### src/rtl/keypad_scan.sv
// keypad_scan: scans a 4x4 active-low matrix keypad one column at a time,
// debounces over whole sweeps and reports one accepted key press.
//
// Ports:
//   sysclk     in   1  system clock, rising edge
//   reset      in   1  synchronous active-high reset
//   row_n      in   4  keypad rows, active-low, asynchronous
//   col_n      out  4  column drive, active-low, one-hot low
//   key_code   out  4  code of last accepted key (row*4 + col)
//   key_valid  out  1  one-cycle strobe on press acceptance
//   key_held   out  1  high from acceptance until debounced release
module keypad_scan #(
    parameter int unsigned SCAN_DIV        = 100000,
    parameter int unsigned DEBOUNCE_SWEEPS = 5
) (
    input  logic       sysclk,
    input  logic       reset,
    input  logic [3:0] row_n,
    output logic [3:0] col_n,
    output logic [3:0] key_code,
    output logic       key_valid,
    output logic       key_held
);

    localparam int unsigned DIV_W = (SCAN_DIV > 1) ? $clog2(SCAN_DIV) : 1;
    localparam int unsigned CNT_W = $clog2(DEBOUNCE_SWEEPS + 1);
    localparam logic [DIV_W-1:0] DIV_LAST   = DIV_W'(SCAN_DIV - 1);
    localparam logic [CNT_W-1:0] CNT_TARGET = CNT_W'(DEBOUNCE_SWEEPS);

    typedef enum logic [1:0] {
        S_IDLE,
        S_DEBOUNCE,
        S_HELD
    } state_t;

    // Scan datapath registers
    logic [3:0]       r_row_s1;
    logic [3:0]       r_row_s2;
    logic [DIV_W-1:0] r_div_cnt;
    logic [1:0]       r_col_idx;
    logic [3:0]       r_col_n;
    logic [15:0]      r_map;

    // FSM registers
    state_t           r_state;
    logic [3:0]       r_key;
    logic [CNT_W-1:0] r_cnt;
    logic [CNT_W-1:0] r_cnt_rel;
    logic [3:0]       r_key_code;
    logic             r_key_valid;
    logic             r_key_held;

    // Combinational signals
    logic             w_sample;
    logic             w_sweep_done;
    logic [1:0]       w_col_idx_nxt;
    logic [3:0]       w_col_n_nxt;
    logic [15:0]      w_map_next;
    logic             w_cand_valid;
    logic [3:0]       w_cand;

    state_t           w_state_nxt;
    logic [3:0]       w_key_nxt;
    logic [CNT_W-1:0] w_cnt_nxt;
    logic [CNT_W-1:0] w_cnt_rel_nxt;
    logic [3:0]       w_key_code_nxt;
    logic             w_key_valid_nxt;
    logic             w_key_held_nxt;

    // Sampling on the last dwell cycle hides the synchroniser latency.
    assign w_sample      = (r_div_cnt == DIV_LAST);
    assign w_sweep_done  = w_sample && (r_col_idx == 2'd3);
    assign w_col_idx_nxt = r_col_idx + 2'd1;
    assign w_col_n_nxt   = ~(4'b0001 << w_col_idx_nxt);

    // Map as it will be after this edge's column sample; the sweep is judged on it.
    always_comb begin
        w_map_next = r_map;
        if (w_sample) begin
            for (int r = 0; r < 4; r++) begin
                w_map_next[{2'(r), r_col_idx}] = ~r_row_s2[r];
            end
        end
    end

    // Lowest set index wins; descending loop lets the lowest overwrite last.
    always_comb begin
        w_cand_valid = |w_map_next;
        w_cand       = 4'd0;
        for (int i = 15; i >= 0; i--) begin
            if (w_map_next[i]) begin
                w_cand = 4'(i);
            end
        end
    end

    // Synchroniser, column divider and key map
    always_ff @(posedge sysclk) begin
        if (reset) begin
            r_row_s1  <= 4'b1111;
            r_row_s2  <= 4'b1111;
            r_div_cnt <= '0;
            r_col_idx <= 2'd0;
            r_col_n   <= 4'b1110;
            r_map     <= 16'd0;
        end else begin
            r_row_s1 <= row_n;
            r_row_s2 <= r_row_s1;
            if (w_sample) begin
                r_div_cnt <= '0;
                r_col_idx <= w_col_idx_nxt;
                r_col_n   <= w_col_n_nxt;
                r_map     <= w_map_next;
            end else begin
                r_div_cnt <= r_div_cnt + DIV_W'(1);
            end
        end
    end

    // FSM state register
    always_ff @(posedge sysclk) begin
        if (reset) begin
            r_state     <= S_IDLE;
            r_key       <= 4'd0;
            r_cnt       <= '0;
            r_cnt_rel   <= '0;
            r_key_code  <= 4'd0;
            r_key_valid <= 1'b0;
            r_key_held  <= 1'b0;
        end else begin
            r_state     <= w_state_nxt;
            r_key       <= w_key_nxt;
            r_cnt       <= w_cnt_nxt;
            r_cnt_rel   <= w_cnt_rel_nxt;
            r_key_code  <= w_key_code_nxt;
            r_key_valid <= w_key_valid_nxt;
            r_key_held  <= w_key_held_nxt;
        end
    end

    // FSM next-state and outputs, advanced once per completed sweep
    always_comb begin
        w_state_nxt     = r_state;
        w_key_nxt       = r_key;
        w_cnt_nxt       = r_cnt;
        w_cnt_rel_nxt   = r_cnt_rel;
        w_key_code_nxt  = r_key_code;
        w_key_valid_nxt = 1'b0;
        w_key_held_nxt  = r_key_held;

        if (w_sweep_done) begin
            case (r_state)
                S_IDLE: begin
                    if (w_cand_valid) begin
                        w_key_nxt = w_cand;
                        w_cnt_nxt = CNT_W'(1);
                        if (CNT_W'(1) == CNT_TARGET) begin
                            w_state_nxt     = S_HELD;
                            w_cnt_rel_nxt   = '0;
                            w_key_code_nxt  = w_cand;
                            w_key_valid_nxt = 1'b1;
                            w_key_held_nxt  = 1'b1;
                        end else begin
                            w_state_nxt = S_DEBOUNCE;
                        end
                    end
                end
                S_DEBOUNCE: begin
                    if (!w_cand_valid) begin
                        w_state_nxt = S_IDLE;
                        w_cnt_nxt   = '0;
                    end else if (w_cand != r_key) begin
                        w_key_nxt = w_cand;
                        w_cnt_nxt = CNT_W'(1);
                    end else begin
                        w_cnt_nxt = r_cnt + CNT_W'(1);
                        if ((r_cnt + CNT_W'(1)) == CNT_TARGET) begin
                            w_state_nxt     = S_HELD;
                            w_cnt_rel_nxt   = '0;
                            w_key_code_nxt  = r_key;
                            w_key_valid_nxt = 1'b1;
                            w_key_held_nxt  = 1'b1;
                        end
                    end
                end
                S_HELD: begin
                    // Only the held key matters; other keys wait for IDLE.
                    if (w_map_next[r_key]) begin
                        w_cnt_rel_nxt = '0;
                    end else if ((r_cnt_rel + CNT_W'(1)) == CNT_TARGET) begin
                        w_state_nxt    = S_IDLE;
                        w_cnt_nxt      = '0;
                        w_cnt_rel_nxt  = '0;
                        w_key_held_nxt = 1'b0;
                    end else begin
                        w_cnt_rel_nxt = r_cnt_rel + CNT_W'(1);
                    end
                end
                default: begin
                    w_state_nxt = S_IDLE;
                end
            endcase
        end
    end

    assign col_n     = r_col_n;
    assign key_code  = r_key_code;
    assign key_valid = r_key_valid;
    assign key_held  = r_key_held;

endmodule

### config.mk
export PLATFORM = asap7
export DESIGN_NAME = keypad_scan
export DESIGN_NICKNAME = d
export VERILOG_FILES = /design/src/rtl/keypad_scan.sv
export SDC_FILE = /design/constraint.sdc
export NUM_CORES = 1
export LEC_CHECK = 0
export ABC_AREA = 1
export BUFFER_PORTS_ARGS = -buffer_cell BUFx2_ASAP7_75t_R
export CAP_MARGIN = 25
export CORE_ASPECT_RATIO = 1.4
export CORE_MARGIN = 1
export CORE_UTILIZATION = 45
export CORNER = TC
export CTS_CLUSTER_DIAMETER = 8
export DETAILED_ROUTE_END_ITERATION = 8
export PLACE_DENSITY_LB_ADDON = 0.3
export REMOVE_ABC_BUFFERS = 1
export SLEW_MARGIN = 5
export SYNTH_ARGS = -nofsm -noshare
export SYNTH_HDL_FRONTEND = slang
export SYNTH_SLANG_ARGS = --single-unit
### constraint.sdc
# times in ps, capacitances in fF
create_clock -name sysclk -period 540 [get_ports sysclk]
set_input_delay 27 -clock sysclk [delete_from_list [all_inputs] [get_ports sysclk]]
set_output_delay 27 -clock sysclk [all_outputs]
set_load 2 [all_outputs]
==> out/results.txt, run 1 <==
outcome: finished, final reports clean
Max Cap Violations: 0
port buffer count: 15
worst clock skew: 4.58 ps
Setup crit start kind: register
Max H-tree Level: 3
XOR/XNOR Fraction of Synth Area: 0.771%
1st-pass router iterations: 6
gpl congestion: 0.569
WHS Endpoint: r_row_s1[2]
simple-gate portion of the synthesized area: 39.9%
global route total overflow: 0
Die ar.: 190 µm²
Antenna diodes: 0
final hold viol count: 0
period utilization: 97.3%
area fraction in compound gates after synthesis: 19.9%
Util after Layout: 53.3%
clock sink count: 65
mean area per synthesized cell: 0.116 µm²
unrepaired setup endpoints after global routing: yes
Yosys warning total: 1
Cell Count Post-Placement: 659
Setup WS pre-CTS: 13.7 ps
Sw Ratio: 21.4%
clk root buf: BUFx4
CTS buffer count: 9
Min-Delay Startpoint: row_n[2]
Tmin final: 525 ps
Syn Inst Count: 536
die width: 12.0 µm
Pwr per Cell Area: 4150 nW/µm²
arrival time at the worst endpoint: 573 ps
CTS Buffer Depth: 2
static leakage: 76.5 nW
gr usage total: 7.46%
Min-Delay Path Class: primary input to register
r2r startpoint: r_div_cnt[0]
first-pass GRT wire length: 1800 µm
Max Slew Vio Count: 0
worst setup margin: 14.6 ps
DR iter-0 viols: 80
via count: 4,215
I/O pin count: 16
CP max FO: 8
Max-slew headroom: 32.1%
Synth top area share: 30.4%
worst setup path class: register to register
DPL Wire Length: 846 µm
Yosys top cell by area: DFFHQNx1
Distinct cells, synth: 33
nets: 603
Reg-to-Reg End: r_key[3]
Final Non-Filler Cells: 704
synthesized cell area: 62.4 µm²
Min-Delay Path Depth: 4
final antenna-violating net count: 0
Die H: 15.9 µm
share of cells above drive strength 1: 30.4%
Clk pwr share: 49.5%
Skew-Pair Late Insertion Delay: 64 ps
main combinational cell family by area after synthesis: simple AND/OR/NAND/NOR gates
Psw: 0.0645 mW
Comb power frac: 2.8%
Starting Density: 45.9%
Synth area leaders: DFFHQNx1 (30%), NOR2x1 (8.7%), NAND2x1 (8.4%), OAI21x1 (7.5%), INVx1 (6.2%)
Routed WL: 1110 µm
Layout area overhead: 16.3%
reg-to-reg slack, setup: 15 ps
largest net degree at the start of global routing: 26
clock slew at reported path FFs: 24 ps
sequential share of the synthesized area: 30.4%
Pint: 0.237 mW
worst-case reg-to-reg path depth: 19
crit path capture type: register
CTS tree: done
Adder-Cell Fraction of Synth Area: 0%
Via-to-Cell Ratio: 5.99
vias in the first global route: 4,034
drt drc: 0
Yosys reg bits: 65
routed length per instance: 1.57 µm
sequential cell fraction of total power: 47.7%
Rows: 51
WP data required: 588 ps
fillers: 723
Max IR drop VDD: 1.67 mV
worst-margin pin slew: 217 ps
area of the core: 136 µm²
Setup Viol. Count Final: 0
Max Clk Rate: 1900 MHz
-- cell families after synthesis --
| logic type | count (synthesis) |
|---|---|
| AND/OR/NAND/NOR | 245 |
| AO/OA/AOI/OAI | 112 |
| buffers and inverters | 111 |
| flip-flops | 65 |
| XOR/XNOR | 3 |
-- sequential cells by signal, summed over array words and instances (netlist names) --
signal	count
r_div_cnt	17
r_map	16
col_n	4
key_code	4
r_key	4
r_row_s1	4
r_row_s2	4
r_cnt	3
r_cnt_rel	3
r_col_idx	2
r_state	2
key_held	1
key_valid	1
-- timing repair --
item                                   in CTS  in global routing
endpoints found under the hold margin       4                  0
setup endpoints to repair                   0                 16
hold buffers                                8                  0
gates resized for setup                     0                  8
setup buffers                               0                 20
-- power groups by stage --
stage	clock [mW]	combinational [mW]	sequential, mW
floorplan	0	0.00481	0.150
CTS	0.150	0.00850	0.144
finish	0.149	0.00840	0.144
global route	0.155	0.00890	0.144
detailed placement	0	0.00754	0.150
global placement	0	0.00743	0.150
-- routing by layer --
layer  part of all wire (%)  wire (µm)  track usage, %
M7                        0          0               0
M6                        0          0               0
M5                      1.7         19            1.90
M4                      4.3         48            1.66
M2                       36        400            14.7
M3                       58        638            17.4
-- metrics by stage --
stage                     hold slack, ps  cell area [µm²]  TNS (ps)  power (mW)
after floorplan                     21.7             61.6         0       0.154
final                               16.5             72.6         0       0.301
after global placement              45.8             67.0         0       0.157
after CTS                           15.0             70.1         0       0.303
after global routing                12.9             72.6     -26.2       0.307
after detailed placement            46.1             67.0         0       0.157
-- cell usage in the layout (no fill, tap or decap), drive strengths merged --
cell    count
NOR3        5
OA31        1
OR4         2
AND2       28
NAND2      73
OAI21      40
OR3         9
AO21       19
OR5         2
XOR2        3
AOI21      33
AO32        1
NOR2       75
INV       105
DFFHQN     65
OA21       15
OR2        10
BUF        71
OA211       1
AOI22       2
AND3       27
AND4        1
NAND3      14
-- critical path: stages (launching register included) --
cell and delay [ps]:
DFFHQNx1 72, NOR2x2 24, NAND3x2 38, NOR2x2 34, AND2x4 32, NAND2x2 21, BUFx6f 24, OAI21x1 21
NOR2x2 25, NAND2x2 21, NOR2x2 18, NAND3x1 13, AOI22x1 17, OAI21x1 17, INVx2 11, OAI21x1 14
NOR2x2 21, AOI21x1 33, OR2x2 35, AOI21x1 12
-- synth_stat cells --
library cell / number
AND2x2: 26
AND2x4: 2
AND3x1: 27
AND4x1: 1
AO21x1: 19
AO32x1: 1
AOI21x1: 33
AOI22x1: 2
BUFx2: 6
BUFx4: 1
BUFx6f: 2
DFFHQNx1: 65
INVx1: 88
INVx2: 8
INVx3: 2
INVx4: 3
INVx5: 1
NAND2x1: 60
NAND2x2: 13
NAND3x1: 10
NAND3x2: 3
NOR2x1: 62
NOR2x2: 13
NOR3x1: 5
OA211x2: 1
OA21x2: 15
OA31x2: 1
OAI21x1: 40
OR2x2: 10
OR3x1: 9
OR4x1: 2
OR5x1: 2
XOR2x2: 3
-- layout make-up --
class / count / area [µm²] / share of cell area [%]
Timing Repair Buffer: 58 / 4.80 / 6.61
Clock buffer: 13 / 2.35 / 3.23
Multi-Input combinational cell: 361 / 38.4 / 52.9
Inverter: 102 / 4.84 / 6.67
Tap cell: 102 / 2.97 / 4.10
Sequential cell: 65 / 19.0 / 26.1
Clock inverter: 3 / 0.248 / 0.342
-- how the worst max path moves through the flow --
stage | from | endpoint | slack [ps] | cells after the start
2_1_floorplan | r_div_cnt[0] | r_key[0] | 25 | 21
3_3_place_gp | r_div_cnt[0] | r_cnt[1] | 25 | 20
3_5_place_dp | r_div_cnt[0] | r_key[1] | 14 | 20
4_1_cts | r_div_cnt[0] | r_key[3] | 8 | 18
5_1_grt | r_div_cnt[0] | r_key[0] | -7 | 20
6_report | r_div_cnt[0] | r_key[3] | 15 | 19
Note: power is estimated with default switching activity, not from simulation.
==> run 2: changes to the inputs <==
Settings changed: CTS_BUF_LIST from default to BUFx4_ASAP7_75t_R BUFx8_ASAP7_75t_R, GPL_TIMING_DRIVEN from default to 0.
==> out/results.txt, run 2 (same netlist as run 1, synthesis figures left out) <==
CTS buffer count: 9 (unchanged)
CTS tree: done (unchanged)
Starting Density: 45.9% (unchanged)
Skew-Pair Late Insertion Delay: 65 ps (was 64 ps)
M4 Use GR: 1.81% (was 1.66%)
DR iter-0 viols: 57 (was 80)
M2 usage: 13.9% (was 14.7%)
Routed WL: 1060 µm (was 1110 µm)
unrepaired setup endpoints after global routing: yes (unchanged)
Die H: 15.9 µm (unchanged)
final antenna-violating net count: 0 (unchanged)
Max Slew Vio Count: 0 (unchanged)
CP most frequent cell: NAND2x2 (was NOR2x2)
leading cell type in the layout, fill and taps excluded: INVx1 (unchanged)
gr usage total: 7.16% (was 7.46%)
crit-path cells: AND2x4 -> NAND2x2 -> NOR2x2 -> NAND2x2 -> NOR2x2 -> NAND2x2 -> INVx3 -> NAND2x2 -> AOI21x1 -> NAND2x2 -> INVx4 -> NAND2x2 -> OAI21x1 -> AOI22x1 -> OAI21x1 -> INVx2 -> OAI21x1 -> NOR2x2 -> AOI21x1 -> OR2x2 -> AOI21x1 (was NOR2x2 -> NAND3x2 -> NOR2x2 -> AND2x4 -> NAND2x2 -> BUFx6f -> OAI21x1 -> NOR2x2 -> NAND2x2 -> NOR2x2 -> NAND3x1 -> AOI22x1 -> OAI21x1 -> INVx2 -> OAI21x1 -> NOR2x2 -> AOI21x1 -> OR2x2 -> AOI21x1)
Pwr per Cell Area: 3590 nW/µm² (was 4150 nW/µm²)
Die ar.: 190 µm² (unchanged)
global route total overflow: 0 (unchanged)
first-pass GRT wire length: 1750 µm (was 1800 µm)
Tmin final: 521 ps (was 525 ps)
Layout area overhead: 15.1% (was 16.3%)
share of cells above drive strength 1: 31.1% (was 30.4%)
most frequent cells in the layout: INVx1 (86), DFFHQNx1 (62), NOR2x1 (60) (was INVx1 (87), DFFHQNx1 (64), NOR2x1 (59))
clock slew at reported path FFs: 26 ps (was 24 ps)
port buffer count: 15 (unchanged)
Max Clk Rate: 1920 MHz (was 1900 MHz)
Setup Viol. Count Final: 0 (unchanged)
Setup crit start kind: register (unchanged)
vias in the first global route: 3,987 (was 4,034)
Max-slew headroom: 17.6% (was 32.1%)
Util after Layout: 52.8% (was 53.3%)
Min-Delay Path Class: primary input to register (unchanged)
via count: 4,136 (was 4,215)
die width: 12.0 µm (unchanged)
DPL Wire Length: 804 µm (was 846 µm)
drt drc: 0 (unchanged)
Rows: 51 (unchanged)
CTS Buffer Depth: 2 (unchanged)
Final TNS setup: 0 ps (unchanged)
max reg flops: 17 (unchanged)
CP max FO: 8 (unchanged)
Max Cap Violations: 0 (unchanged)
critical path's slowest cell: DFFHQNx1 (unchanged)
area of the core: 136 µm² (unchanged)
arrival time at the worst endpoint: 570 ps (was 573 ps)
Max stage delay on crit path: 70 ps (was 72 ps)
Max H-tree Level: 3 (unchanged)
WP data required: 589 ps (was 588 ps)
period utilization: 96.5% (was 97.3%)
Antenna diodes: 0 (unchanged)
Largest regs: r_div_cnt x17, r_map x16 (unchanged)
worst setup path class: register to register (unchanged)
worst-margin pin slew: 264 ps (was 217 ps)
outcome: finished, final reports clean (unchanged)
static leakage: 75.6 nW (was 76.5 nW)
Max IR drop VDD: 1.35 mV (was 1.67 mV)
busiest grt layer: M3 (unchanged)
gpl congestion: 0.525 (was 0.569)
Via-to-Cell Ratio: 5.85 (was 5.99)
Largest Register: r_div_cnt (unchanged)
GR Util M3: 16.8% (was 17.4%)
final hold viol count: 0 (unchanged)
fillers: 758 (was 723)
nets: 606 (was 603)
worst clock skew: 5.19 ps (was 4.58 ps)
clk root buf: BUFx4 (unchanged)
crit path capture type: register (unchanged)
largest net degree at the start of global routing: 28 (was 26)
I/O pin count: 16 (unchanged)
clock sink count: 65 (unchanged)
routed length per instance: 1.50 µm (was 1.57 µm)
1st-pass router iterations: 2 (was 6)
run 2: cell types whose count changed in the layout (fill, tap and decap cells not counted), sizes merged:
cell / delta
INV: +3
run 2: through the flow:
step | std cells | instance area, µm² | hold WS [ps] | worst slack [ps] | total power [mW]
floorplan | 527 | 61.6 | 21.7 | 25.1 | 0.154
global placement | 644 | 65.7 | 45.8 | -17.6 | 0.157
detailed placement | 644 | 65.7 | 46.4 | -22.0 | 0.157
CTS | 679 | 69.0 | 14.6 | 1.32 | 0.259
global route | 707 | 71.9 | 13.3 | -3.16 | 0.264
finish | 707 | 71.9 | 16.4 | 18.8 | 0.258
run 2: critical path, delay by kind of cell (launching register included):
| family | cells | cell delay, ps |
|---|---|---|
| buffers and inverters | 3 | 41 |
| AO/OA/AOI/OAI | 7 | 128 |
| AND/OR/NAND/NOR | 11 | 258 |
| flip-flops | 1 | 70 |
run 2: layer usage:
layer | routed length (µm) | vias up
M1 | - | 1811
M2 | 386 | 2244
M3 | 619 | 62
M4 | 36 | 19
M5 | 20 | 0
M6 | 0 | 0
M7 | 0 | -
run 2: area by class of cell:
class / instances / area (µm²) / area share, %
well taps: 102 / 2.97 / 4.14
inverters: 102 / 4.86 / 6.76
clock buffers: 10 / 1.09 / 1.52
flip-flops and latches: 65 / 19.0 / 26.4
repair buffers: 61 / 5.06 / 7.04
multi-input cells: 361 / 38.3 / 53.2
clock inverters: 6 / 0.627 / 0.872
run 2: worst paths after layout:
path,startpoint,to,slack [ps],cells past startpoint
worst max-delay path,r_div_cnt[8],r_key[0],19,21
worst max register to register,r_div_cnt[8],r_key[0],19,21
worst min-delay path,row_n[2],r_row_s1[2],16,4
worst min register to register,r_row_s1[2],r_row_s2[2],46,1
run 2: what timing repair did:
action                                  in CTS  in global routing
setup buffers                               11                 27
endpoints found under the setup margin      11                 16
hold buffers                                 8                  0
endpoints found under the hold margin        4                  0
cloned                                       0                  1
resized for setup                            1                  9
pin swaps                                    3                 18
run 2: where the power goes:
| part | leakage [nW] | internal (mW) | switching, mW | total (mW) |
|---|---|---|---|---|
| clock network | 2.11 | 0.0432 | 0.0624 | 0.106 |
| registers | 14.4 | 0.143 | 0.00104 | 0.144 |
| logic | 59.1 | 0.00354 | 0.00543 | 0.00903 |
==> run 3: changes to the inputs <==
Settings changed: ABC_AREA 1 to default.
==> out/results.txt, run 3 <==
Die H: 15.2 µm (was 15.9 µm)
Post-synth ARST share: 0% (unchanged)
clock sink count: 65 (unchanged)
CTS Buffer Depth: 2 (unchanged)
unrepaired setup endpoints after global routing: yes (unchanged)
Rows: 48 (was 51)
worst setup path class: register to register (unchanged)
Distinct cells, synth: 34 (was 33)
Tmin final: 583 ps (was 521 ps)
period utilization: 108% (was 96.5%)
Setup Viol. Count Final: 16 (was 0)
Skew-Pair Late Insertion Delay: 63 ps (was 65 ps)
sequential share of the synthesized area: 34.1% (was 30.4%)
most frequent cells after synthesis: DFFHQNx1 (65), INVx1 (56), AND2x2 (34) (was INVx1 (88), DFFHQNx1 (65), NOR2x1 (62))
global route total overflow: 0 (unchanged)
via count: 4,106 (was 4,136)
sequential cell fraction of total power: 56.8% (was 55.6%)
main combinational cell family by area after synthesis: simple AND/OR/NAND/NOR gates (unchanged)
Setup crit start kind: register (unchanged)
ys flop type: DFFHQNx1 (unchanged)
Max IR drop VDD: 1.30 mV (was 1.35 mV)
Yosys reg bits: 65 (unchanged)
port buffer count: 15 (unchanged)
outcome: finished, violations left (was finished, final reports clean)
Via-to-Cell Ratio: 6.78 (was 5.85)
share of cells above drive strength 1: 36.1% (was 31.1%)
Synth top area share: 34.1% (was 30.4%)
Final Non-Filler Cells: 606 (was 707)
simple-gate portion of the synthesized area: 35.3% (was 39.9%)
DPL Wire Length: 746 µm (was 804 µm)
Setup WS pre-CTS: -177 ps (was -22.0 ps)
arrival time at the worst endpoint: 639 ps (was 570 ps)
1st-pass router iterations: 3 (was 2)
nets: 511 (was 606)
failing checks: setup timing
gpl congestion: 0.551 (was 0.525)
Routed WL: 1060 µm (about the same)
vias in the first global route: 3,838 (was 3,987)
DR iter-0 viols: 64 (was 57)
first-pass GRT wire length: 1720 µm (was 1750 µm)
I/O pin count: 16 (unchanged)
crit path capture type: register (unchanged)
CTS tree: done (unchanged)
XOR/XNOR Fraction of Synth Area: 1.73% (was 0.771%)
Max Slew Vio Count: 0 (unchanged)
Starting Density: 46.0% (was 45.9%)
Layout area overhead: 14.9% (was 15.1%)
Min-Delay Path Class: primary input to register (unchanged)
synthesized cell area: 55.7 µm² (was 62.4 µm²)
worst clock skew: 4.56 ps (was 5.19 ps)
Antenna diodes: 0 (unchanged)
Comb power frac: 3.4% (was 3.5%)
Pwr per Cell Area: 3970 nW/µm² (was 3590 nW/µm²)
Clk pwr share: 39.8% (was 40.9%)
largest net degree at the start of global routing: 36 (was 28)
clock slew at reported path FFs: 22 ps (was 26 ps)
CP max FO: 8 (unchanged)
Sw Ratio: 23.0% (was 26.7%)
mean area per synthesized cell: 0.121 µm² (was 0.116 µm²)
area fraction in compound gates after synthesis: 21.5% (was 19.9%)
WP data required: 597 ps (was 589 ps)
gr usage total: 7.77% (was 7.16%)
Max H-tree Level: 3 (unchanged)
Yosys warning total: 1 (unchanged)
area of the core: 121 µm² (was 136 µm²)
Max Clk Rate: 1720 MHz (was 1920 MHz)
drt drc: 0 (unchanged)
CTS buffer count: 9 (unchanged)
Largest regs: r_div_cnt x17, r_map x16 (unchanged)
Util after Layout: 52.8% (about the same)
Adder-Cell Fraction of Synth Area: 0% (unchanged)
Yosys top cell by area: DFFHQNx1 (unchanged)
clk root buf: BUFx4 (unchanged)
most frequent cells in the layout: DFFHQNx1 (65), INVx1 (56), AND2x2 (32), NAND2x1 (32), AND3x1 (32) (was INVx1 (86), DFFHQNx1 (62), NOR2x1 (60))
leading cell type in the layout, fill and taps excluded: DFFHQNx1 (was INVx1)
Max-slew headroom: 19.6% (was 17.6%)
final antenna-violating net count: 0 (unchanged)
worst setup margin: -42.6 ps (was 18.8 ps)
final hold viol count: 0 (unchanged)
fillers: 641 (was 758)
Cell Count Post-Placement: 551 (was 644)
Die ar.: 173 µm² (was 190 µm²)
max reg flops: 17 (unchanged)
Syn Inst Count: 461 (was 536)
Pint: 0.195 mW (was 0.189 mW)
Largest Register: r_div_cnt (unchanged)
Max Cap Violations: 0 (unchanged)
routed length per instance: 1.74 µm (was 1.50 µm)
static leakage: 68.6 nW (was 75.6 nW)
die width: 11.4 µm (was 12.0 µm)
Final TNS setup: -430 ps (was 0 ps)
worst-margin pin slew: 257 ps (was 264 ps)
Psw: 0.0584 mW (was 0.0689 mW)
Synth area leaders: DFFHQNx1 (34%), AND2x2 (5.3%), AND3x1 (5.2%), NAND2x1 (5.0%), NOR2x1 (5.0%) (was DFFHQNx1 (30%), NOR2x1 (8.7%), NAND2x1 (8.4%), OAI21x1 (7.5%), INVx1 (6.2%))
cell with the most instances after synthesis: DFFHQNx1 (was INVx1)
run 3: per-stage QoR:
step	total power, mW	hold slack [ps]	instance area, µm²
floorplan	0.154	21.7	54.0
global placement	0.157	45.8	57.9
detailed placement	0.157	46.1	57.9
CTS	0.255	0.187	63.0
global route	0.260	14.4	63.9
finish	0.254	19.0	63.9
run 3: layout make-up:
type | instances | area (µm²) | area share (%)
clock buffer | 12 | 1.37 | 2.14
inverter | 56 | 2.45 | 3.83
tap | 96 | 2.80 | 4.38
sequential | 65 | 19.0 | 29.6
timing repair buffer | 54 | 4.71 | 7.36
multi-input combinational | 319 | 33.3 | 52.1
clock inverter | 4 | 0.321 | 0.502
run 3: final timing paths:
path / to / slack [ps] / from / cells past startpoint
hold reg to reg: r_row_s2[2] / 45 / r_row_s1[2] / 1
setup / recovery: r_cnt_rel[2] / -43 / r_div_cnt[3] / 12
hold / removal: r_row_s1[2] / 19 / row_n[2] / 4
setup reg to reg: r_cnt_rel[2] / -43 / r_div_cnt[3] / 12
run 3: power by group through the flow:
stage                     Sequential [mW]  Clock (mW)  Combinational, mW
after global placement              0.150           0            0.00630
after detailed placement            0.150           0            0.00635
final                               0.144       0.101            0.00874
after CTS                           0.144       0.102            0.00842
after global routing                0.144       0.107            0.00919
after floorplan                     0.150           0            0.00388
run 3: cell families after synthesis:
family	count (synthesis)
XOR/XNOR	6
AO/OA/AOI/OAI	100
flip-flops	65
buffers and inverters	77
AND/OR/NAND/NOR	213
run 3: repair_timing:
action	CTS	global route
hold endpoints to repair	4	1
setup buffers	22	9
endpoints found under the setup margin	18	18
hold buffers	7	1
pin swaps	28	6
resized for setup	22	2
run 3: critical path, stage by stage (launching register included):
cell	delay [ps]
DFFHQNx1	56
OR5x1	54
OR5x2	62
OR5x2	78
AND2x4	32
OR3x2	42
OR4x1	40
AND4x1	20
AND2x2	22
OR4x1	39
OR4x2	53
AO32x1	34
AO33x2	41
run 3: per-layer routing:
layer  vias to the layer above  GRT usage [%]  routed length, µm
M1                        1682              -                  -
M2                        2247           15.4                395
M3                         145           17.5                581
M4                          32           1.73                 45
M5                           0           2.67                 32
M6                           0              0                  0
M7                           -              0                  0
